This run uses the ASAP7 PDK with modified .lib files. The gates' delay, capacitance and power values were changed, so the results differ from those of the original ASAP7. The other PDK files (.lef, .gds, wire RC) are unchanged.

**config.mk**
```make
export PLATFORM = asap7
export DESIGN_NAME = chess_clock_ctrl
export DESIGN_NICKNAME = d
export VERILOG_FILES = /design/src/rtl/chess_clock_ctrl.sv
export SDC_FILE = /design/constraint.sdc
export NUM_CORES = 1
export LEC_CHECK = 0
export ABC_AREA = 1
export BC_NLDM_LIB_FILES = /design/modified/asap7sc7p5t_AO_RVT_FF_nldm_211120.lib /design/modified/asap7sc7p5t_INVBUF_RVT_FF_nldm_220122.lib /design/modified/asap7sc7p5t_OA_RVT_FF_nldm_211120.lib /design/modified/asap7sc7p5t_SIMPLE_RVT_FF_nldm_211120.lib /design/modified/asap7sc7p5t_SEQ_RVT_FF_nldm_220123.lib
export BUFFER_PORTS_ARGS = -buffer_cell BUFx2_ASAP7_75t_R
export CAP_MARGIN = 20
export CORE_UTILIZATION = 60
export CORNER = BC
export DETAILED_ROUTE_END_ITERATION = 8
export HOLD_SLACK_MARGIN = 15.0
export PLACE_DENSITY_LB_ADDON = 0.3
export SLEW_MARGIN = 5
export SYNTH_ARGS = -nofsm -noshare
export SYNTH_HDL_FRONTEND = slang
export SYNTH_SLANG_ARGS = --single-unit
```
**constraint.sdc**
```tcl
# times in ps, capacitances in fF
create_clock -name CLK -period 520 [get_ports CLK]
set_input_delay 104 -clock CLK [delete_from_list [all_inputs] [get_ports CLK]]
set_output_delay 104 -clock CLK [all_outputs]
set_load 1 [all_outputs]
```
**src/rtl/chess_clock_ctrl.sv**
```systemverilog
// Turn sequencer for a two-player chess clock: per-player countdown, Fischer
// increment on hand-over, pause/resume, reload and sticky flag-fall.
module chess_clock_ctrl #(
    parameter int TIME_W    = 13,
    parameter int INIT_TIME = 300,
    parameter int INCREMENT = 0,
    parameter int MAX_TIME  = 5999
) (
    input  logic              CLK,
    input  logic              CLR,
    input  logic              TICK,
    input  logic              START,
    input  logic              BTN_A,
    input  logic              BTN_B,
    input  logic              PAUSE,
    input  logic              LOAD,
    output logic              PS_CE,
    output logic              PS_CLR,
    output logic [TIME_W-1:0] TIME_A,
    output logic [TIME_W-1:0] TIME_B,
    output logic [1:0]        ACTIVE,
    output logic [1:0]        FLAG
);

    typedef enum logic [2:0] {
        IDLE    = 3'd0,
        RUN_A   = 3'd1,
        RUN_B   = 3'd2,
        PAUSE_A = 3'd3,
        PAUSE_B = 3'd4,
        OVER    = 3'd5
    } state_t;

    localparam logic [TIME_W-1:0] INIT_V  = TIME_W'(INIT_TIME);
    localparam logic [TIME_W:0]   INC_V   = (TIME_W+1)'(INCREMENT);
    localparam logic [TIME_W:0]   MAX_V   = (TIME_W+1)'(MAX_TIME);

    state_t            state_reg;
    logic [TIME_W-1:0] dec_a;
    logic [TIME_W-1:0] dec_b;
    logic              fall_a;
    logic              fall_b;
    logic              running;

    // One extra bit so the increment cannot wrap before it is clamped.
    function automatic logic [TIME_W-1:0] add_inc(input logic [TIME_W-1:0] t);
        logic [TIME_W:0] s;
        s = {1'b0, t} + INC_V;
        if (s > MAX_V)
            s = MAX_V;
        return s[TIME_W-1:0];
    endfunction

    assign dec_a   = TICK ? TIME_A - 1'b1 : TIME_A;
    assign dec_b   = TICK ? TIME_B - 1'b1 : TIME_B;
    // Treating <=1 as a fall also guards against any underflow below zero.
    assign fall_a  = TICK && (TIME_A <= TIME_W'(1));
    assign fall_b  = TICK && (TIME_B <= TIME_W'(1));
    assign running = (state_reg == RUN_A) || (state_reg == RUN_B);

    assign PS_CE  = running;
    assign ACTIVE = (state_reg == RUN_A || state_reg == PAUSE_A) ? 2'b01 :
                    (state_reg == RUN_B || state_reg == PAUSE_B) ? 2'b10 : 2'b00;

    always_ff @(posedge CLK or posedge CLR) begin
        if (CLR) begin
            state_reg <= IDLE;
            TIME_A    <= INIT_V;
            TIME_B    <= INIT_V;
            PS_CLR    <= 1'b0;
            FLAG      <= 2'b00;
        end else begin
            PS_CLR <= 1'b0;
            if (LOAD && !running) begin
                state_reg <= IDLE;
                TIME_A    <= INIT_V;
                TIME_B    <= INIT_V;
                FLAG      <= 2'b00;
            end else begin
                case (state_reg)
                    IDLE: begin
                        if (START) begin
                            state_reg <= RUN_A;
                            PS_CLR    <= 1'b1;
                        end
                    end
                    RUN_A: begin
                        if (fall_a) begin
                            TIME_A    <= '0;
                            FLAG[0]   <= 1'b1;
                            state_reg <= OVER;
                        end else if (PAUSE) begin
                            TIME_A    <= dec_a;
                            state_reg <= PAUSE_A;
                        end else if (BTN_A) begin
                            TIME_A    <= add_inc(dec_a);
                            state_reg <= RUN_B;
                            PS_CLR    <= 1'b1;
                        end else begin
                            TIME_A <= dec_a;
                        end
                    end
                    RUN_B: begin
                        if (fall_b) begin
                            TIME_B    <= '0;
                            FLAG[1]   <= 1'b1;
                            state_reg <= OVER;
                        end else if (PAUSE) begin
                            TIME_B    <= dec_b;
                            state_reg <= PAUSE_B;
                        end else if (BTN_B) begin
                            TIME_B    <= add_inc(dec_b);
                            state_reg <= RUN_A;
                            PS_CLR    <= 1'b1;
                        end else begin
                            TIME_B <= dec_b;
                        end
                    end
                    // Resume keeps the prescaler phase, so no PS_CLR here.
                    PAUSE_A: if (PAUSE) state_reg <= RUN_A;
                    PAUSE_B: if (PAUSE) state_reg <= RUN_B;
                    OVER:    ;
                    default: state_reg <= IDLE;
                endcase
            end
        end
    end

endmodule

```
**asap7_excerpts/config.mk**
```make
# Some lines of asap7/config.mk
# The design's config.mk overrides what is set with ?=.
export DONT_USE_CELLS          = *x1p*_ASAP7* *xp*_ASAP7*
export DONT_USE_CELLS          += SDF* ICG*
export IO_PLACER_H             ?= M4
export IO_PLACER_V             ?= M5
export PLACE_DENSITY ?= 0.60
export MIN_ROUTING_LAYER       ?= M2
export MIN_CLK_ROUTING_LAYER   ?= M4
export MAX_ROUTING_LAYER       ?= M7
```
**asap7_excerpts/tech.lef**
```lef
# Some lines of asap7/lef/asap7_tech_1x_201209.lef
LAYER M1
  TYPE ROUTING ;
  DIRECTION VERTICAL ;
  PITCH 0.036 ;
  WIDTH 0.018 ;
END M1
LAYER M2
  TYPE ROUTING ;
  DIRECTION HORIZONTAL ;
  WIDTH 0.018 ;
  PITCH 0.045 0.036 ;
END M2
LAYER M3
  TYPE ROUTING ;
  DIRECTION VERTICAL ;
  PITCH 0.036 ;
  WIDTH 0.018 ;
END M3
LAYER M4
  TYPE ROUTING ;
  DIRECTION HORIZONTAL ;
  PITCH 0.048 ;
  WIDTH 0.024 ;
END M4
LAYER M5
  TYPE ROUTING ;
  DIRECTION VERTICAL ;
  PITCH 0.048 ;
  WIDTH 0.024 ;
END M5
LAYER M6
  TYPE ROUTING ;
  DIRECTION HORIZONTAL ;
  PITCH 0.064 ;
  WIDTH 0.032 ;
END M6
LAYER M7
  TYPE ROUTING ;
  DIRECTION VERTICAL ;
  PITCH 0.064 ;
  WIDTH 0.032 ;
  TYPE ROUTING ;
  DIRECTION VERTICAL ;
END M7
# Some lines of asap7/lef/asap7sc7p5t_28_R_1x_220121a.lef
SITE asap7sc7p5t
  CLASS CORE ;
  SIZE 0.054 BY 0.270 ;
END asap7sc7p5t
```
**asap7_excerpts/setRC.tcl**
```tcl
# Some lines of asap7/setRC.tcl
# Resistance in kohm and capacitance in fF, per um of wire. Final timing uses extracted values instead.
set_layer_rc -layer M2 -resistance 4.62311E-02 -capacitance 1.84542E-01
set_layer_rc -layer M3 -resistance 3.63251E-02 -capacitance 1.53955E-01
set_layer_rc -layer M4 -resistance 2.03083E-02 -capacitance 1.89434E-01
set_layer_rc -layer M5 -resistance 1.93005E-02 -capacitance 1.71593E-01
set_layer_rc -layer M6 -resistance 1.18619E-02 -capacitance 1.76146E-01
set_layer_rc -layer M7 -resistance 1.25311E-02 -capacitance 1.47030E-01
set_wire_rc -signal -resistance 3.23151E-02 -capacitance 1.73323E-01
set_wire_rc -clock -resistance 5.13971E-02 -capacitance 1.44549E-01
```
**asap7_excerpts/modified/cells.lib**
```liberty
/* modified .lib: these are not the original PDK's values */
/* Excerpt of the modified library that the flow read. It holds, for a selection of cell families,
   the type with the most total area after synthesis of the first run. It also covers part of the
   worst setup path after layout of the first run. Delay tables are given for some arcs of that
   path, cut to the rows and columns near its slews and loads. Further tables are examples, with
   their first few index points only. All files have the units and conditions of the first. Other
   cells, attributes and tables are omitted. */
/* /design/modified/asap7sc7p5t_AO_RVT_FF_nldm_211120.lib (modified) */
library (asap7sc7p5t_AO_RVT_FF_nldm_211120) {
  delay_model : table_lookup;
  capacitive_load_unit (1,ff);
  leakage_power_unit : "1pW";
  time_unit : "1ps";
  voltage_unit : "1V";
  nom_voltage : 0.77;
  lu_table_template (delay_template_7x7_x1) {
    variable_1 : input_net_transition;
    variable_2 : total_output_net_capacitance;
  }
  cell (AO21x1_ASAP7_75t_R) {
    area : 0.08748;
    leakage_power () {
      value : 94.3174;
    }
    pin (Y) {
      direction : output;
      function : "(A1 * A2) + (B)";
      max_capacitance : 46.08;
      timing () {
        related_pin : "A1";
        timing_sense : positive_unate;
        timing_type : combinational;
        cell_rise (delay_template_7x7_x1) {
          index_1 ("5, 10");
          index_2 ("0.72, 1.44");
          values ( \
            "21.9038, 25.9446", \
            "23.4634, 27.5108" \
          );
        }
      }
    }
    pin (A1) {
      direction : input;
      capacitance : 0.551807;
      rise_capacitance : 0.551807;
      fall_capacitance : 0.544321;
    }
    pin (A2) {
      direction : input;
      capacitance : 0.564414;
      rise_capacitance : 0.564414;
      fall_capacitance : 0.564261;
    }
    pin (B) {
      direction : input;
      capacitance : 0.564672;
      rise_capacitance : 0.557868;
      fall_capacitance : 0.564672;
    }
  }
}
/* /design/modified/asap7sc7p5t_INVBUF_RVT_FF_nldm_220122.lib (modified) */
library (asap7sc7p5t_INVBUF_RVT_FF_nldm_211120) {
  lu_table_template (delay_template_7x7_x1) {
    variable_1 : input_net_transition;
    variable_2 : total_output_net_capacitance;
  }
  cell (BUFx2_ASAP7_75t_R) {
    area : 0.0729;
    pin (Y) {
      direction : output;
      function : "A";
      max_capacitance : 92.16;
      timing () {
        related_pin : "A";
        timing_sense : positive_unate;
        timing_type : combinational;
        cell_rise (delay_template_7x7_x1) {
          index_1 ("20, 40, 80");
          index_2 ("1.44, 2.88, 5.76");
          values ( \
            "18.3052, 20.7582, 25.1379", \
            "22.2749, 24.8069, 29.201", \
            "27.3962, 30.0686, 34.5655" \
          );
        }
      }
    }
    pin (A) {
      direction : input;
      capacitance : 0.617435;
      rise_capacitance : 0.617435;
      fall_capacitance : 0.617075;
    }
  }
  cell (BUFx6f_ASAP7_75t_R) {
    area : 0.1458;
    leakage_power () {
      value : 464.455;
    }
    pin (Y) {
      direction : output;
      function : "A";
      max_capacitance : 184.32;
    }
    pin (A) {
      direction : input;
      capacitance : 1.42648;
      rise_capacitance : 1.42648;
      fall_capacitance : 1.42269;
    }
  }
  cell (INVx1_ASAP7_75t_R) {
    area : 0.04374;
    leakage_power () {
      value : 44.358;
    }
    pin (Y) {
      direction : output;
      function : "!A";
      max_capacitance : 46.08;
      timing () {
        related_pin : "A";
        timing_sense : negative_unate;
        timing_type : combinational;
        cell_rise (delay_template_7x7_x1) {
          index_1 ("5, 10, 20");
          index_2 ("0.72, 1.44, 2.88");
          values ( \
            "5.61139, 7.74504, 11.9231", \
            "7.20825, 9.56193, 13.7211", \
            "9.46811, 12.5945, 17.521" \
          );
        }
      }
    }
    pin (A) {
      direction : input;
      capacitance : 0.69739;
      rise_capacitance : 0.697352;
      fall_capacitance : 0.69739;
    }
  }
}
/* /design/modified/asap7sc7p5t_OA_RVT_FF_nldm_211120.lib (modified) */
library (asap7sc7p5t_OA_RVT_FF_nldm_211120) {
  lu_table_template (delay_template_7x7_x1) {
    variable_1 : input_net_transition;
    variable_2 : total_output_net_capacitance;
  }
  power_lut_template (power_template_7x7_x1) {
    variable_1 : input_transition_time;
    variable_2 : total_output_net_capacitance;
  }
  cell (OAI21x1_ASAP7_75t_R) {
    area : 0.11664;
    leakage_power () {
      value : 192.307;
    }
    pin (Y) {
      direction : output;
      function : "(!A1 * !A2) + (!B)";
      max_capacitance : 46.08;
      timing () {
        related_pin : "A1";
        timing_sense : negative_unate;
        timing_type : combinational;
        cell_rise (delay_template_7x7_x1) {
          index_1 ("5, 10");
          index_2 ("0.72, 1.44, 2.88");
          values ( \
            "7.6241, 9.54004, 13.247", \
            "9.12952, 11.0154, 14.7337" \
          );
        }
      }
      internal_power () {
        related_pin : "B";
        when : "(!A1 * A2)";
        rise_power (power_template_7x7_x1) {
          index_1 ("5, 10");
          index_2 ("0.72, 1.44");
          values ( \
            "0.685946, 0.69921", \
            "0.670056, 0.678059" \
          );
        }
      }
    }
    pin (A1) {
      direction : input;
      capacitance : 1.23921;
      rise_capacitance : 1.23921;
      fall_capacitance : 1.22492;
    }
    pin (A2) {
      direction : input;
      capacitance : 1.07892;
      rise_capacitance : 1.07761;
      fall_capacitance : 1.07892;
    }
    pin (B) {
      direction : input;
      capacitance : 1.37889;
      rise_capacitance : 1.37827;
      fall_capacitance : 1.37889;
    }
  }
}
/* /design/modified/asap7sc7p5t_SIMPLE_RVT_FF_nldm_211120.lib (modified) */
library (asap7sc7p5t_SIMPLE_RVT_FF_nldm_250407) {
  lu_table_template (delay_template_7x7) {
    variable_1 : input_net_transition;
    variable_2 : total_output_net_capacitance;
  }
  power_lut_template (power_template_7x7) {
    variable_1 : input_transition_time;
    variable_2 : total_output_net_capacitance;
  }
  cell (AND3x1_ASAP7_75t_R) {
    area : 0.08748;
    cell_leakage_power : 135.413;
    leakage_power () {
      value : 135.413;
    }
    pin (Y) {
      direction : output;
      function : "(A * B * C)";
      max_capacitance : 46.08;
      timing () {
        related_pin : "A";
        timing_sense : positive_unate;
        timing_type : combinational;
        cell_rise (delay_template_7x7) {
          index_1 ("5, 10, 20");
          index_2 ("0.72, 1.44, 2.88");
          values ( \
            "19.7223, 22.9277, 28.4011", \
            "21.2946, 24.4822, 29.9471", \
            "24.4113, 27.6156, 33.0977" \
          );
        }
      }
    }
    pin (A) {
      direction : input;
      capacitance : 0.522658;
      rise_capacitance : 0.521938;
      fall_capacitance : 0.522658;
    }
    pin (B) {
      direction : input;
      capacitance : 0.489958;
      rise_capacitance : 0.489958;
      fall_capacitance : 0.481021;
    }
    pin (C) {
      direction : input;
      capacitance : 0.516334;
      rise_capacitance : 0.516334;
      fall_capacitance : 0.506782;
    }
  }
  cell (NAND2x1_ASAP7_75t_R) {
    area : 0.08748;
    cell_leakage_power : 82.5158;
    leakage_power () {
      value : 82.5158;
    }
    pin (Y) {
      direction : output;
      function : "(!A) + (!B)";
      max_capacitance : 46.08;
      internal_power () {
        related_pin : "B";
        rise_power (power_template_7x7) {
          index_1 ("5, 10");
          index_2 ("0.72, 1.44, 2.88");
          values ( \
            "0.292661, 0.319973, 0.344963", \
            "0.266924, 0.29062, 0.318182" \
          );
        }
      }
    }
    pin (A) {
      direction : input;
      capacitance : 1.02503;
      rise_capacitance : 1.02503;
      fall_capacitance : 0.993044;
    }
    pin (B) {
      direction : input;
      capacitance : 1.02652;
      rise_capacitance : 1.02499;
      fall_capacitance : 1.02652;
    }
  }
  cell (NAND2x2_ASAP7_75t_R) {
    area : 0.1458;
    pin (Y) {
      direction : output;
      function : "(!A) + (!B)";
      max_capacitance : 92.16;
      timing () {
        related_pin : "B";
        timing_sense : negative_unate;
        timing_type : combinational;
        cell_rise (delay_template_7x7) {
          index_1 ("80, 160, 320");
          index_2 ("1.44, 2.88, 5.76");
          values ( \
            "20.7993, 26.2141, 34.8867", \
            "29.4234, 36.4175, 47.9257", \
            "43.3491, 52.5931, 67.6064" \
          );
        }
      }
    }
    pin (A) {
      direction : input;
      capacitance : 1.99414;
      rise_capacitance : 1.99414;
      fall_capacitance : 1.93438;
    }
    pin (B) {
      direction : input;
      capacitance : 2.11067;
      rise_capacitance : 2.10705;
      fall_capacitance : 2.11067;
    }
  }
  cell (NOR2x2_ASAP7_75t_R) {
    area : 0.1458;
    cell_leakage_power : 175.239;
    leakage_power () {
      value : 175.239;
    }
    pin (Y) {
      direction : output;
      function : "(!A * !B)";
      max_capacitance : 92.16;
      timing () {
        related_pin : "A";
        timing_sense : negative_unate;
        timing_type : combinational;
        cell_rise (delay_template_7x7) {
          index_1 ("5, 10, 20");
          index_2 ("1.44, 2.88, 5.76");
          values ( \
            "10.7226, 13.7499, 19.661", \
            "12.6095, 15.7421, 21.6891", \
            "15.0459, 18.7931, 25.393" \
          );
        }
      }
    }
    pin (A) {
      direction : input;
      capacitance : 1.64448;
      rise_capacitance : 1.59025;
      fall_capacitance : 1.64448;
    }
    pin (B) {
      direction : input;
      capacitance : 1.73673;
      rise_capacitance : 1.73673;
      fall_capacitance : 1.73344;
    }
  }
  cell (OR2x2_ASAP7_75t_R) {
    area : 0.08748;
    cell_leakage_power : 169.81;
    leakage_power () {
      value : 169.81;
    }
    pin (Y) {
      direction : output;
      function : "(A) + (B)";
      max_capacitance : 92.16;
    }
    pin (A) {
      direction : input;
      capacitance : 0.488001;
      rise_capacitance : 0.477284;
      fall_capacitance : 0.488001;
    }
    pin (B) {
      direction : input;
      capacitance : 0.486236;
      rise_capacitance : 0.486236;
      fall_capacitance : 0.48575;
    }
  }
  cell (OR3x1_ASAP7_75t_R) {
    area : 0.08748;
    pin (Y) {
      direction : output;
      function : "(A) + (B) + (C)";
      max_capacitance : 46.08;
      timing () {
        related_pin : "C";
        timing_sense : positive_unate;
        timing_type : combinational;
        cell_fall (delay_template_7x7) {
          index_1 ("40, 80");
          index_2 ("11.52, 23.04");
          values ( \
            "71.7472, 107.827", \
            "77.8298, 114.085" \
          );
        }
      }
    }
    pin (A) {
      direction : input;
      capacitance : 0.555641;
      rise_capacitance : 0.555641;
      fall_capacitance : 0.554597;
    }
    pin (B) {
      direction : input;
      capacitance : 0.521209;
      rise_capacitance : 0.511241;
      fall_capacitance : 0.521209;
    }
    pin (C) {
      direction : input;
      capacitance : 0.549328;
      rise_capacitance : 0.538189;
      fall_capacitance : 0.549328;
    }
  }
  cell (TIEHIx1_ASAP7_75t_R) {
    area : 0.04374;
    cell_leakage_power : 1.33186;
    leakage_power () {
      value : 1.33186;
    }
    pin (H) {
      direction : output;
      function : "1";
    }
  }
  cell (XOR2x2_ASAP7_75t_R) {
    area : 0.16038;
    cell_leakage_power : 242.889;
    leakage_power () {
      value : 242.889;
    }
    pin (Y) {
      direction : output;
      function : "(A * !B) + (!A * B)";
      max_capacitance : 92.16;
      timing () {
        related_pin : "A";
        timing_sense : non_unate;
        timing_type : combinational;
        cell_rise (delay_template_7x7) {
          index_1 ("5, 10, 20");
          index_2 ("1.44, 2.88");
          values ( \
            "32.3898, 36.0148", \
            "34.4473, 38.0781", \
            "38.0255, 41.6593" \
          );
        }
      }
    }
    pin (A) {
      direction : input;
      capacitance : 0.866369;
      rise_capacitance : 0.799286;
      fall_capacitance : 0.866369;
    }
    pin (B) {
      direction : input;
      capacitance : 0.941114;
      rise_capacitance : 0.941114;
      fall_capacitance : 0.935424;
    }
  }
}
/* /design/modified/asap7sc7p5t_SEQ_RVT_FF_nldm_220123.lib (modified) */
library (asap7sc7p5t_SEQ_RVT_FF_nldm_220123) {
  lu_table_template (delay_template_7x7) {
    variable_1 : input_net_transition;
    variable_2 : total_output_net_capacitance;
  }
  power_lut_template (passive_power_template_7x1) {
    variable_1 : input_transition_time;
  }
  cell (DFFASRHQNx1_ASAP7_75t_R) {
    area : 0.37908;
    leakage_power () {
      value : 394.689;
    }
    pin (QN) {
      direction : output;
      function : "IQN";
      max_capacitance : 46.08;
      timing () {
        related_pin : "CLK";
        timing_sense : non_unate;
        timing_type : rising_edge;
        cell_fall (delay_template_7x7) {
          index_1 ("10, 20, 40, 80");
          index_2 ("2.88, 5.76, 11.52");
          values ( \
            "62.2999, 74.7231, 94.7635", \
            "65.9178, 78.3417, 98.3786", \
            "71.2553, 83.6893, 103.738", \
            "78.3656, 90.7938, 110.864" \
          );
        }
      }
    }
    pin (CLK) {
      direction : input;
      capacitance : 0.382396;
      rise_capacitance : 0.382396;
      fall_capacitance : 0.382248;
      internal_power () {
        when : "(!D * !RESETN * !SETN * !QN)";
        rise_power (passive_power_template_7x1) {
          index_1 ("5, 10");
          values ( \
            "0.48168, 0.47471" \
          );
        }
      }
    }
    pin (D) {
      direction : input;
      capacitance : 0.473806;
      rise_capacitance : 0.473806;
      fall_capacitance : 0.471588;
    }
    pin (RESETN) {
      direction : input;
      capacitance : 0.610211;
      rise_capacitance : 0.610211;
      fall_capacitance : 0.60823;
    }
    pin (SETN) {
      direction : input;
      capacitance : 0.88499;
      rise_capacitance : 0.883204;
      fall_capacitance : 0.88499;
    }
    ff (IQN,IQNN) {
      clear : "!SETN";
      clocked_on : "CLK";
      next_state : "!D";
      preset : "!RESETN";
    }
  }
}
```
Results with the modified .lib:
-- Yosys cells after proc, flatten, opt, wreduce, memory -nomap -nowiden
Cells that the tools add are included.
- register bits: 32
- input port bits: 8
- output and inout bits: 32
- add/subtract/negate cells: 2
- magnitude comparators: 4
- equal/unequal tests: 11
- muxes and demuxes: 41
- reduce and logical (&&, ||, !) cells: 15
- operators with widths (kind ; number):
    13-bit two-way mux ; 14
    3-bit two-way mux ; 10
    13-bit greater-than comparator, second input constant ; 2
    13-bit by 1-bit <= comparator with 1-bit output, second input constant ; 2
    13-bit by 1-bit subtractor with 13-bit output, second input constant ; 2
    3-bit one-hot mux with 6 select lines ; 1
    1-bit two-way mux ; 12
    5-bit by 4-bit inequality test with 1-bit output, second input constant ; 2
    2-bit nonzero test ; 4
    3-bit by 2-bit == test with 1-bit output, second input constant ; 2
    3-bit == test, second input constant ; 2
    2-bit two-way mux ; 3
    3-bit by 2-bit inequality test with 1-bit output, second input constant ; 2
    6-bit AND reduction ; 1
    2-bit AND reduction ; 2
    3-bit by 1-bit == test with 1-bit output, second input constant ; 1
    1-bit logical AND ; 3
    3-bit zero test ; 1
    1-bit logical OR ; 3
    3-bit inequality test, second input constant ; 1
    1-bit one-hot mux with 3 select lines ; 1
    2-bit inequality test, second input constant ; 1
    1-bit zero test ; 1

-- Logic depth before layout (Yosys ltp)
Gate-level depths: netlist of the first run.
- depth in word-level cells: 9
- gate-level depth with buffers: 15
- gate-level depth less buffers: 13

-- Least setup slack after synthesis of the first run
OpenSTA, ideal clock, no wires.
- kind: input port to flip-flop
- start: input port TICK
- end: register TIME_A[0]
- library setup time: 19.9 ps
- arrival time: 303.3 ps
- path slack: 196.9 ps
- stages: 12
- cell sequence: BUFx6f -> NAND3x2 -> NOR2x2 -> NAND2x1 -> XOR2x2 -> OAI21x1 -> INVx1 -> OAI21x1 -> INVx2 -> OAI21x1 -> INVx1 -> OAI21x1
- word-level cells in the longest chain between the ends: 8
- elaborated cells on any way between the ends: 9
- ends and longest elaborated chain (item ; line ; RTL):
    start, declared ; 11 ; input logic TICK,
    13-bit two-way mux ; 54 ; assign dec_a = TICK ? TIME_A - 1'b1 : TIME_A;
    13-bit greater-than comparator ; 49 ; if (s > MAX_V)
    13-bit two-way mux ; 49 ;
    13-bit two-way mux ; 95 ; end else if (BTN_A) begin
    13-bit two-way mux ; 92 ; end else if (PAUSE) begin
    13-bit two-way mux * ; 88 ; if (fall_a) begin
    13-bit two-way mux * ; 80 ; case (state_reg)
    13-bit two-way mux * ; 74 ; if (LOAD && !running) begin
    end signal, assigned ; 96 ; TIME_A <= add_inc(dec_a);
    end, declared ; 19 ; output logic [TIME_W-1:0] TIME_A,
Mark *: on every way between the ends. The rest lies on a longest branch, timed or not. The select of a mux whose other input is x is not followed.
A chain may end at the register's enable or synchronous reset.

-- Final worst setup path of the first run
- start: register state_reg[1]
- end: output port PS_CE
- word-level cells in the longest chain between the ends: 2
- elaborated cells on any way between the ends: 3
- ends and longest elaborated chain (item ; line ; RTL):
    start, declared ; 38 ; state_t state_reg;
    start signal, assigned ; 67 ; state_reg <= IDLE;
    start signal, assigned ; 75 ; state_reg <= IDLE;
    start signal, assigned ; 83 ; state_reg <= RUN_A;
    3-bit by 1-bit == test with 1-bit output / 3-bit by 2-bit == test with 1-bit output (equally long branches) ; 59 ; assign running = (state_reg == RUN_A) || (state_reg == RUN_B);
    1-bit logical OR * ; 59 ;
    end, declared ; 17 ; output logic PS_CE,
Mark *: on every way between the ends. The rest lies on a longest branch, timed or not.

-- Cells and area after synthesis of the first run, for the excerpt's cell types
- instances and area (library cell ; number ; area of all instances (µm²)):
    DFFASRHQNx1 ; 32 ; 12.131
    OAI21x1 ; 62 ; 7.232
    NAND2x1 ; 74 ; 6.474
    INVx1 ; 102 ; 4.461
    AO21x1 ; 23 ; 2.012
    XOR2x2 ; 9 ; 1.443
    NAND2x2 ; 7 ; 1.021
    NOR2x2 ; 5 ; 0.729
    AND3x1 ; 7 ; 0.612
    BUFx6f ; 3 ; 0.437
    BUFx2 ; 3 ; 0.219
    OR2x2 ; 2 ; 0.175
    OR3x1 ; 1 ; 0.087
    TIEHIx1 ; 1 ; 0.044
    other types (14) ; 48 ; 5.584
    all cells ; 379 ; 42.661

-- Slew, load and delay along the final worst setup path of the first run
Extracted parasitics: loads include the wires, and delays are computed at the effective capacitance, not at the whole load.
- kind: flip-flop to output port
- launch clock arrival: 39.4 ps
- arcs (library cell ; timing arc ; edges ; input wire delay (ps) ; input transition (ps) ; fanout ; load capacitance (fF) ; arc delay (ps)):
    DFFASRHQNx1 ; CLK -> QN ; rise -> fall ; 0.0 ; 20.6 ; 8 ; 7.60 ; 84.7
    OR3x1 ; C -> Y ; fall -> fall ; 0.4 ; 65.9 ; 11 ; 14.60 ; 83.5
    NAND2x2 ; B -> Y ; fall -> rise ; 2.4 ; 109.7 ; 2 ; 1.45 ; 24.0
    BUFx2 ; A -> Y ; rise -> rise ; 0.1 ; 26.1 ; 1 ; 1.21 ; 19.1
- arrival time: 253.8 ps
- data required time: 416.0 ps
- path slack: 162.2 ps

Results with the modified .lib:
==> results.tsv, run 1 <==
metric	value	unit
starting DRC count in detailed routing	38	
Detailed Route WL	783	µm
drt wl/cell	1.54	µm
Clock Root Buffer	BUFx2	
hold buffers post-CTS	0	
largest net degree at the start of global routing	33	
nets	455	
H-tree depth	2	
Synth async-reset ratio	100	%
cell family with most CP delay	simple AND/OR/NAND/NOR gates	
Fmax achieved	2800	MHz
Leak	0.0417	µW
first-pass iteration count of the detailed router	4	
HPWL Detailed	612	µm
Final min period	358	ps
vias in the first global route	3019	
GPL Wtd Cong	0.580	
Yosys reg bits	32	
Final setup viols	0	
maximum VDD drop	3.13	mV
Post-synth top flop	DFFASRHQNx1	
Ports	40	
# fillers	391	
clk slew on worst S/H paths	21	ps
Die X	10.4	µm
Initial Util	62.9	%
Setup Skew	3.46	ps
area of the mapped netlist	42.7	µm²
# clock sinks	32	
endpoints failing hold	0	
Resized cells post-CTS	0	
floorplan core area	67.8	µm²
die area	109	µm²
Setup Crit Path Kind	reg -> out	
Via Count	3130	
status	finished clean	
Crit. Startpoint	state_reg[1]	
CP max stage cell	DFFASRHQNx1	
cell breakdown of the critical path	OR3x1 > NAND2x2 > BUFx2	
drt drc	0	
synth warn	1	
sequential fraction of the synthesis area	28.4	%
min-delay src	TIME_B[12]	
share of post-route cells with drive strength above 1	19.9	%
Die H	10.4	µm
RSZ-0062 raised after global routing	no	
worst stage delay on the critical path	85	ps
CTS buffer count	5	
grt ovf	0	
n_diodes	0	
CP max FO	11	
worst skew pair latency	40	ps
Mapped Cells	379	
slew margin rel.	38.2	%
critical path startpoint category	register	
antenna-violating nets left	0	
Sequential Area	12.1	µm²
Placed Instance Area	47.6	µm²
routed vias/inst	6.16	
worst hold path type	reg -> reg	
nature of the critical path endpoint	output pin	
FF-to-FF Start	state_reg[1]	
multi-input logic area	24.3	µm²
CP arrival	254	ps
setup TNS	0	ps
synth unique cells	28	
first-pass GRT wire length	1.32	mm
Finished Cell Area	48.3	µm²
total global-route track usage	9.23	%
row count	30	
WP data required	416	ps
clock buffer depth	2	
# port buffers	39	
Worst Path Buf+Inv	1	
PwrDens	11900	nW/µm²
Worst-Margin Slew	198	ps
final core utilization	71.2	%
max_cap viols	0	
Slew Limit Fails	0	
post-CTS setup buffers	0	
Syn Area/Cell	0.113	µm²
P&R area growth vs syn	13.1	%
final worst path period share	68.8	%
TritonCTS clock tree	done	
==> layout by cell type, fill, tap and decap left out, drive strengths merged <==
master     netlist  layout
DFFASRHQN       32      32
AND2             5       5
XOR2            10      10
BUF              9      47
AND3             7       7
OAI21           62      62
OR3              1       1
NAND2           81      81
NOR2            12      12
TIEHI            1      32
OAI22            3       3
NAND3           12      12
AOI21            1       1
AND4             2       2
INV            113     113
NOR3             3       3
OR2              2       2
AO21            23      23
==> routing by layer <==
layer | GRT usage, % | wire [µm] | vias to the layer above
M1 | - | - | 1234
M2 | 21.1 | 301 | 1701
M3 | 19.0 | 394 | 168
M4 | 2.37 | 68 | 27
M5 | 2.27 | 18 | 0
M6 | 0 | 0 | 0
M7 | 0 | 0 | -
==> path summary, 6_finish.rpt <==
check	endpoint	slack [ps]	cells past startpoint
max	PS_CE	162	3
min	TIME_B[12]	52	1
max reg2reg	TIME_A[11]	165	8
min reg2reg	TIME_B[12]	52	1
max in group asynchronous	TIME_B[8]	334	2
min in group asynchronous	TIME_A[9]	102	2
==> final cells by class <==
cell class | count | share of cell area [%]
multi-input combinational | 224 | 50.4
sequential | 32 | 25.1
inverter | 113 | 10.7
timing repair buffer | 39 | 5.89
tap | 60 | 3.63
tie | 32 | 2.90
clock buffer | 8 | 1.30
==> through the flow <==
step / power, µW / setup WS, ps / hold slack, ps / cells
after floorplan: 475 / 197 / 47.7 / 410
after global placement: 519 / 159 / 51.3 / 500
after detailed placement: 523 / 158 / 51.1 / 500
after CTS: 577 / 162 / 51.5 / 508
after global routing: 597 / 153 / 53.8 / 508
final: 575 / 162 / 52.1 / 508
==> kinds of logic after synthesis <==
group | count (synthesis) | share of synthesized area (%)
other | 1 | 0.103
flip-flops | 32 | 28.4
XOR/XNOR | 10 | 3.79
AND/OR/NAND/NOR | 125 | 30.3
AO/OA/AOI/OAI | 89 | 23.0
buffers and inverters | 122 | 14.4
==> synth_stat cells (5+ instances only) <==
master / number / area share [%]
OAI21x1: 62 / 17
NAND2x1: 74 / 15
AND2x2: 5 / 1.0
DFFASRHQNx1: 32 / 28
NAND2x2: 7 / 2.4
AND3x1: 7 / 1.4
AO21x1: 23 / 4.7
NOR2x2: 5 / 1.7
NAND3x1: 11 / 4.1
INVx2: 9 / 1.2
INVx1: 102 / 10
NOR2x1: 7 / 1.4
XOR2x2: 9 / 3.4
==> where the power goes <==
part / internal, µW / switching, µW / total [µW]
Clock: 26.9 / 28.3 / 55.2
Combinational: 150 / 201 / 351
Sequential: 143 / 26.4 / 169
Total: 319 / 256 / 575
Note: power is estimated with default switching activity, not from simulation.
==> run 2: changes to the inputs <==
--- a/config.mk
+++ b/config.mk
@@ -9,7 +9,7 @@
 export BC_NLDM_LIB_FILES = /design/modified/asap7sc7p5t_AO_RVT_FF_nldm_211120.lib /design/modified/asap7sc7p5t_INVBUF_RVT_FF_nldm_220122.lib /design/modified/asap7sc7p5t_OA_RVT_FF_nldm_211120.lib /design/modified/asap7sc7p5t_SIMPLE_RVT_FF_nldm_211120.lib /design/modified/asap7sc7p5t_SEQ_RVT_FF_nldm_220123.lib
 export BUFFER_PORTS_ARGS = -buffer_cell BUFx2_ASAP7_75t_R
 export CAP_MARGIN = 20
-export CORE_UTILIZATION = 60
+export CORE_UTILIZATION = 59
 export CORNER = BC
 export DETAILED_ROUTE_END_ITERATION = 8
 export HOLD_SLACK_MARGIN = 15.0
==> constraint.sdc (replaced) <==
# times in ps, capacitances in fF
create_clock -name CLK -period 340 [get_ports CLK]
set_input_delay 68 -clock CLK [delete_from_list [all_inputs] [get_ports CLK]]
set_output_delay 68 -clock CLK [all_outputs]
set_load 1 [all_outputs]
Results with the modified .lib:
==> results.tsv, run 2 (synthesis results as in run 1) <==
metric	value	unit
drt drc	0	
Setup Skew	3.73	ps
maximum VDD drop	4.38	mV
NetSw	394	µW
floorplan core area	70.5	µm²
first-pass GRT wire length	1.32	mm
most frequent cells in the layout	INVx1 (102), NAND2x1 (74), OAI21x1 (62)	
P&R area growth vs syn	15.0	%
Fmax achieved	3220	MHz
Die H	10.5	µm
Flop pwr share	28.3	%
Slew Limit Fails	0	
H-tree depth	2	
first-pass iteration count of the detailed router	4	
antenna-violating nets left	0	
post-CTS setup buffers	0	
CP arrival	333	ps
HPWL Detailed	642	µm
total global-route track usage	9.16	%
Resized cells post-CTS	0	
Ports	40	
Setup Crit Path Kind	reg -> reg	
RSZ-0062 raised after global routing	no	
clk slew on worst S/H paths	19	ps
largest net degree at the start of global routing	26	
CP max FO	10	
Leak	0.0433	µW
share of post-route cells with drive strength above 1	21.3	%
worst hold path type	reg -> reg	
nets	464	
nature of the critical path endpoint	register	
worst flop-to-flop path endpoint	TIME_A[10]	
starting DRC count in detailed routing	10	
Final WS setup	29.3	ps
routed vias/inst	5.90	
grt ovf	0	
commonest non-fill, non-tap cell in the layout	INVx1	
Crit. Startpoint	TIME_A[0]	
max_cap viols	0	
CTS buffer count	5	
Clock Root Buffer	BUFx2	
Final min period	311	ps
GPL Wtd Cong	0.574	
setup TNS	0	ps
row count	31	
R2R setup slack	29	ps
FF-to-FF Start	TIME_A[0]	
WP data required	363	ps
# port buffers	39	
PwrDens	18300	nW/µm²
slew margin rel.	48.9	%
Detailed Route WL	790	µm
status	finished clean	
Int Power	504	µW
pre-CTS setup slack	18.3	ps
# clock sinks	32	
endpoints failing hold	0	
hold buffers post-CTS	0	
Via Count	3058	
final worst path period share	91.4	%
Net Sw Frac	43.9	%
Critical Path Sink	TIME_A[10]	
Die X	10.5	µm
clock group share of total power	9.3	%
Initial Util	60.5	%
clock buffer depth	2	
worst skew pair latency	39	ps
Final setup viols	0	
drt wl/cell	1.53	µm
TritonCTS clock tree	done	
vias in the first global route	2961	
combinational power share	62.3	%
die area	110	µm²
Worst-Margin Slew	163	ps
n_diodes	0	
Worst Reg2Reg Path Length in Cells	11	
critical path startpoint category	register	
[run 2: cell count changes in the layout (fill, tap and decap cells not counted)]
cell,before,now
BUFx3,0,9
BUFx5,1,2
BUFx2,46,44
[run 2: worst min-delay path by stage]
stage                     startpoint  slack, ps          to  cells after the start
after global routing      TIME_B[11]         53  TIME_B[11]                      1
after floorplan           TIME_B[12]         48  TIME_B[12]                      1
after CTS                 TIME_B[12]         52  TIME_B[12]                      1
after global placement    TIME_B[11]         51  TIME_B[11]                      1
after detailed placement  TIME_B[12]         51  TIME_B[12]                      1
final                     TIME_B[11]         52  TIME_B[11]                      1
[run 2: worst max-delay path: stages, from the launching register on]
cell	delay, ps
DFFASRHQNx1	81
NAND3x2	30
NOR2x2	30
NAND2x1	22
XOR2x2	38
OAI21x1	10
INVx1	9
OAI21x1	14
INVx2	23
OAI21x1	14
INVx1	9
OAI21x1	8
[run 2: final cells by class]
| cell class | count | area [µm²] |
|---|---|---|
| timing repair buffer | 48 | 3.63 |
| inverter | 113 | 5.18 |
| fill | 418 | 21.4 |
| clock buffer | 7 | 0.598 |
| tie | 32 | 1.40 |
| tap | 62 | 1.81 |
| sequential | 32 | 12.1 |
| multi-input combinational | 224 | 24.3 |
[run 2: power by group through the flow]
stage,logic (µW),registers (µW),clock network (µW)
global route,587,256,88.1
detailed placement,560,259,0
CTS,562,254,84.8
finish,559,254,83.7
global placement,554,259,0
floorplan,472,255,0
[run 2: per-stage QoR]
step           std cells  power, µW  cell area (µm²)  hold WS [ps]  utilization [%]
2_1_floorplan        410        727             44.0          47.7                -
3_3_place_gp         511        813             48.5          51.3             68.8
3_5_place_dp         511        819             48.5          51.2             68.8
4_1_cts              518        901             49.1          51.5             69.6
5_1_grt              518        931             49.1          52.8             69.6
6_report             518        898             49.1          51.9             69.6
[run 2: metal layers]
layer  up-vias  wire (µm)  global-route usage [%]
M1        1250          -                       -
M2        1627        289                    20.2
M3         156        406                    19.6
M4          25         70                    2.24
M5           0         23                    2.26
M6           0          0                       0
M7           -          0                       0
==> run 3: changes to the inputs <==
--- a/config.mk
+++ b/config.mk
@@ -9,10 +9,9 @@
 export BC_NLDM_LIB_FILES = /design/modified/asap7sc7p5t_AO_RVT_FF_nldm_211120.lib /design/modified/asap7sc7p5t_INVBUF_RVT_FF_nldm_220122.lib /design/modified/asap7sc7p5t_OA_RVT_FF_nldm_211120.lib /design/modified/asap7sc7p5t_SIMPLE_RVT_FF_nldm_211120.lib /design/modified/asap7sc7p5t_SEQ_RVT_FF_nldm_220123.lib
 export BUFFER_PORTS_ARGS = -buffer_cell BUFx2_ASAP7_75t_R
 export CAP_MARGIN = 20
-export CORE_UTILIZATION = 59
+export CORE_UTILIZATION = 60
 export CORNER = BC
 export DETAILED_ROUTE_END_ITERATION = 8
-export HOLD_SLACK_MARGIN = 15.0
 export PLACE_DENSITY_LB_ADDON = 0.3
 export SLEW_MARGIN = 5
 export SYNTH_ARGS = -nofsm -noshare
==> constraint.sdc (replaced) <==
# times in ps, capacitances in fF
create_clock -name CLK -period 370 [get_ports CLK]
set_input_delay 74 -clock CLK [delete_from_list [all_inputs] [get_ports CLK]]
set_output_delay 74 -clock CLK [all_outputs]
set_load 1 [all_outputs]
Results with the modified .lib:
==> results.tsv, run 3 (synthesis results as in run 1) <==
metric	value	unit
status	finished clean	
maximum VDD drop	3.90	mV
Final setup viols	0	
die area	109	µm²
HPWL Detailed	647	µm
Clock Root Buffer	BUFx2	
setup TNS	0	ps
CTS buffer count	5	
WP data required	395	ps
worst flop-to-flop path endpoint	TIME_A[3]	
nets	460	
CP max FO	7	
Final WS setup	49.8	ps
Detailed Route WL	801	µm
GPL Wtd Cong	0.594	
hold buffers post-CTS	0	
TritonCTS clock tree	done	
M3 WL	398	µm
pre-CTS setup slack	43.4	ps
H-tree depth	2	
Setup Crit Path Kind	reg -> reg	
clk slew on worst S/H paths	22	ps
commonest non-fill, non-tap cell in the layout	INVx1	
worst skew pair latency	41	ps
vias in the first global route	2938	
row count	30	
Pwr Total	821	µW
largest net degree at the start of global routing	25	
nature of the critical path endpoint	register	
final core utilization	72.0	%
CP arrival	345	ps
placed insts	505	
critical path startpoint category	register	
R2R setup slack	50	ps
routed vias/inst	5.95	
worst hold path type	reg -> reg	
Sequential Area	12.1	µm²
drt drc	0	
floorplan core area	67.8	µm²
FF-to-FF Start	TIME_A[4]	
slew margin rel.	53.7	%
Die H	10.4	µm
total global-route track usage	9.35	%
Routed M4 length	81	µm
Crit. Startpoint	TIME_A[4]	
# clock sinks	32	
share of post-route cells with drive strength above 1	20.8	%
# port buffers	39	
endpoints failing hold	0	
Die X	10.4	µm
wire length on M2	298	µm
PwrDens	16800	nW/µm²
RSZ-0062 raised after global routing	no	
Worst-Margin Slew	148	ps
antenna-violating nets left	0	
# fillers	391	
Leak	0.0429	µW
P&R area growth vs syn	14.4	%
max_cap viols	0	
Via Count	3051	
Setup Skew	4.13	ps
multi-input logic area	24.3	µm²
final worst path period share	86.5	%
min-delay src	TIME_B[12]	
n_diodes	0	
first-pass GRT wire length	1.31	mm
post-CTS setup buffers	0	
Finished Layout Cells	513	
grt ovf	0	
Worst Reg2Reg Path Length in Cells	11	
drt wl/cell	1.56	µm
hold path depth	1	
most frequent cells in the layout	INVx1 (102), NAND2x1 (74), OAI21x1 (62)	
Slew Limit Fails	0	
starting DRC count in detailed routing	39	
Ports	40	
Final min period	320	ps
Fmax achieved	3120	MHz
Resized cells post-CTS	0	
clock buffer depth	2	
Hold Path End	TIME_B[12]	
first-pass iteration count of the detailed router	4	
Initial Util	62.9	%
## run 3: cell count changes in the layout (fill, tap and decap cells not counted)
cell and delta:
BUFx4f +2, BUFx3 -4, BUFx5 -1
## run 3: layout make-up
type / instances / share of cell area, %
clock buffer: 8 / 1.46
inverter: 113 / 10.6
multi-input combinational: 224 / 49.9
sequential: 32 / 24.9
tap: 60 / 3.59
tie: 32 / 2.87
timing repair buffer: 44 / 6.72
## run 3: per-layer routing
metal	track usage, %	share of wire, %
M7	0	0
M6	0	0
M5	2.50	2.9
M4	2.29	10
M3	19.2	50
M2	21.4	37
## run 3: worst max path at each step
stage                 to  slack [ps]  cells past startpoint
6_report       TIME_A[3]          50                     11
5_1_grt        TIME_A[0]          37                     11
4_1_cts        TIME_A[3]          52                     11
3_5_place_dp   TIME_A[3]          43                     12
3_3_place_gp   TIME_A[3]          48                     12
2_1_floorplan  TIME_A[0]          77                     12
## run 3: critical path: stages (launching register included)
cell and delay, ps:
DFFASRHQNx1 67, NAND2x1 22, NOR2x1 39, AND2x2 32, NAND2x1 13, INVx1 19
NAND3x1 22, NAND3x1 26, BUFx3 31, OAI21x1 13, INVx1 9, OAI21x1 8
## run 3: metrics by stage
step | cell area [µm²] | hold slack [ps]
floorplan | 44.0 | 47.7
global placement | 48.1 | 51.8
detailed placement | 48.1 | 51.7
CTS | 48.8 | 52.0
global route | 48.8 | 53.9
finish | 48.8 | 51.8
## run 3: report_power, final
part / internal [µW] / switching, µW / total, µW / leakage, µW
Sequential: 200 / 34.3 / 234 / 0.00717
Combinational: 214 / 287 / 501 / 0.0348
Clock: 44.7 / 41.1 / 85.8 / 0.000871
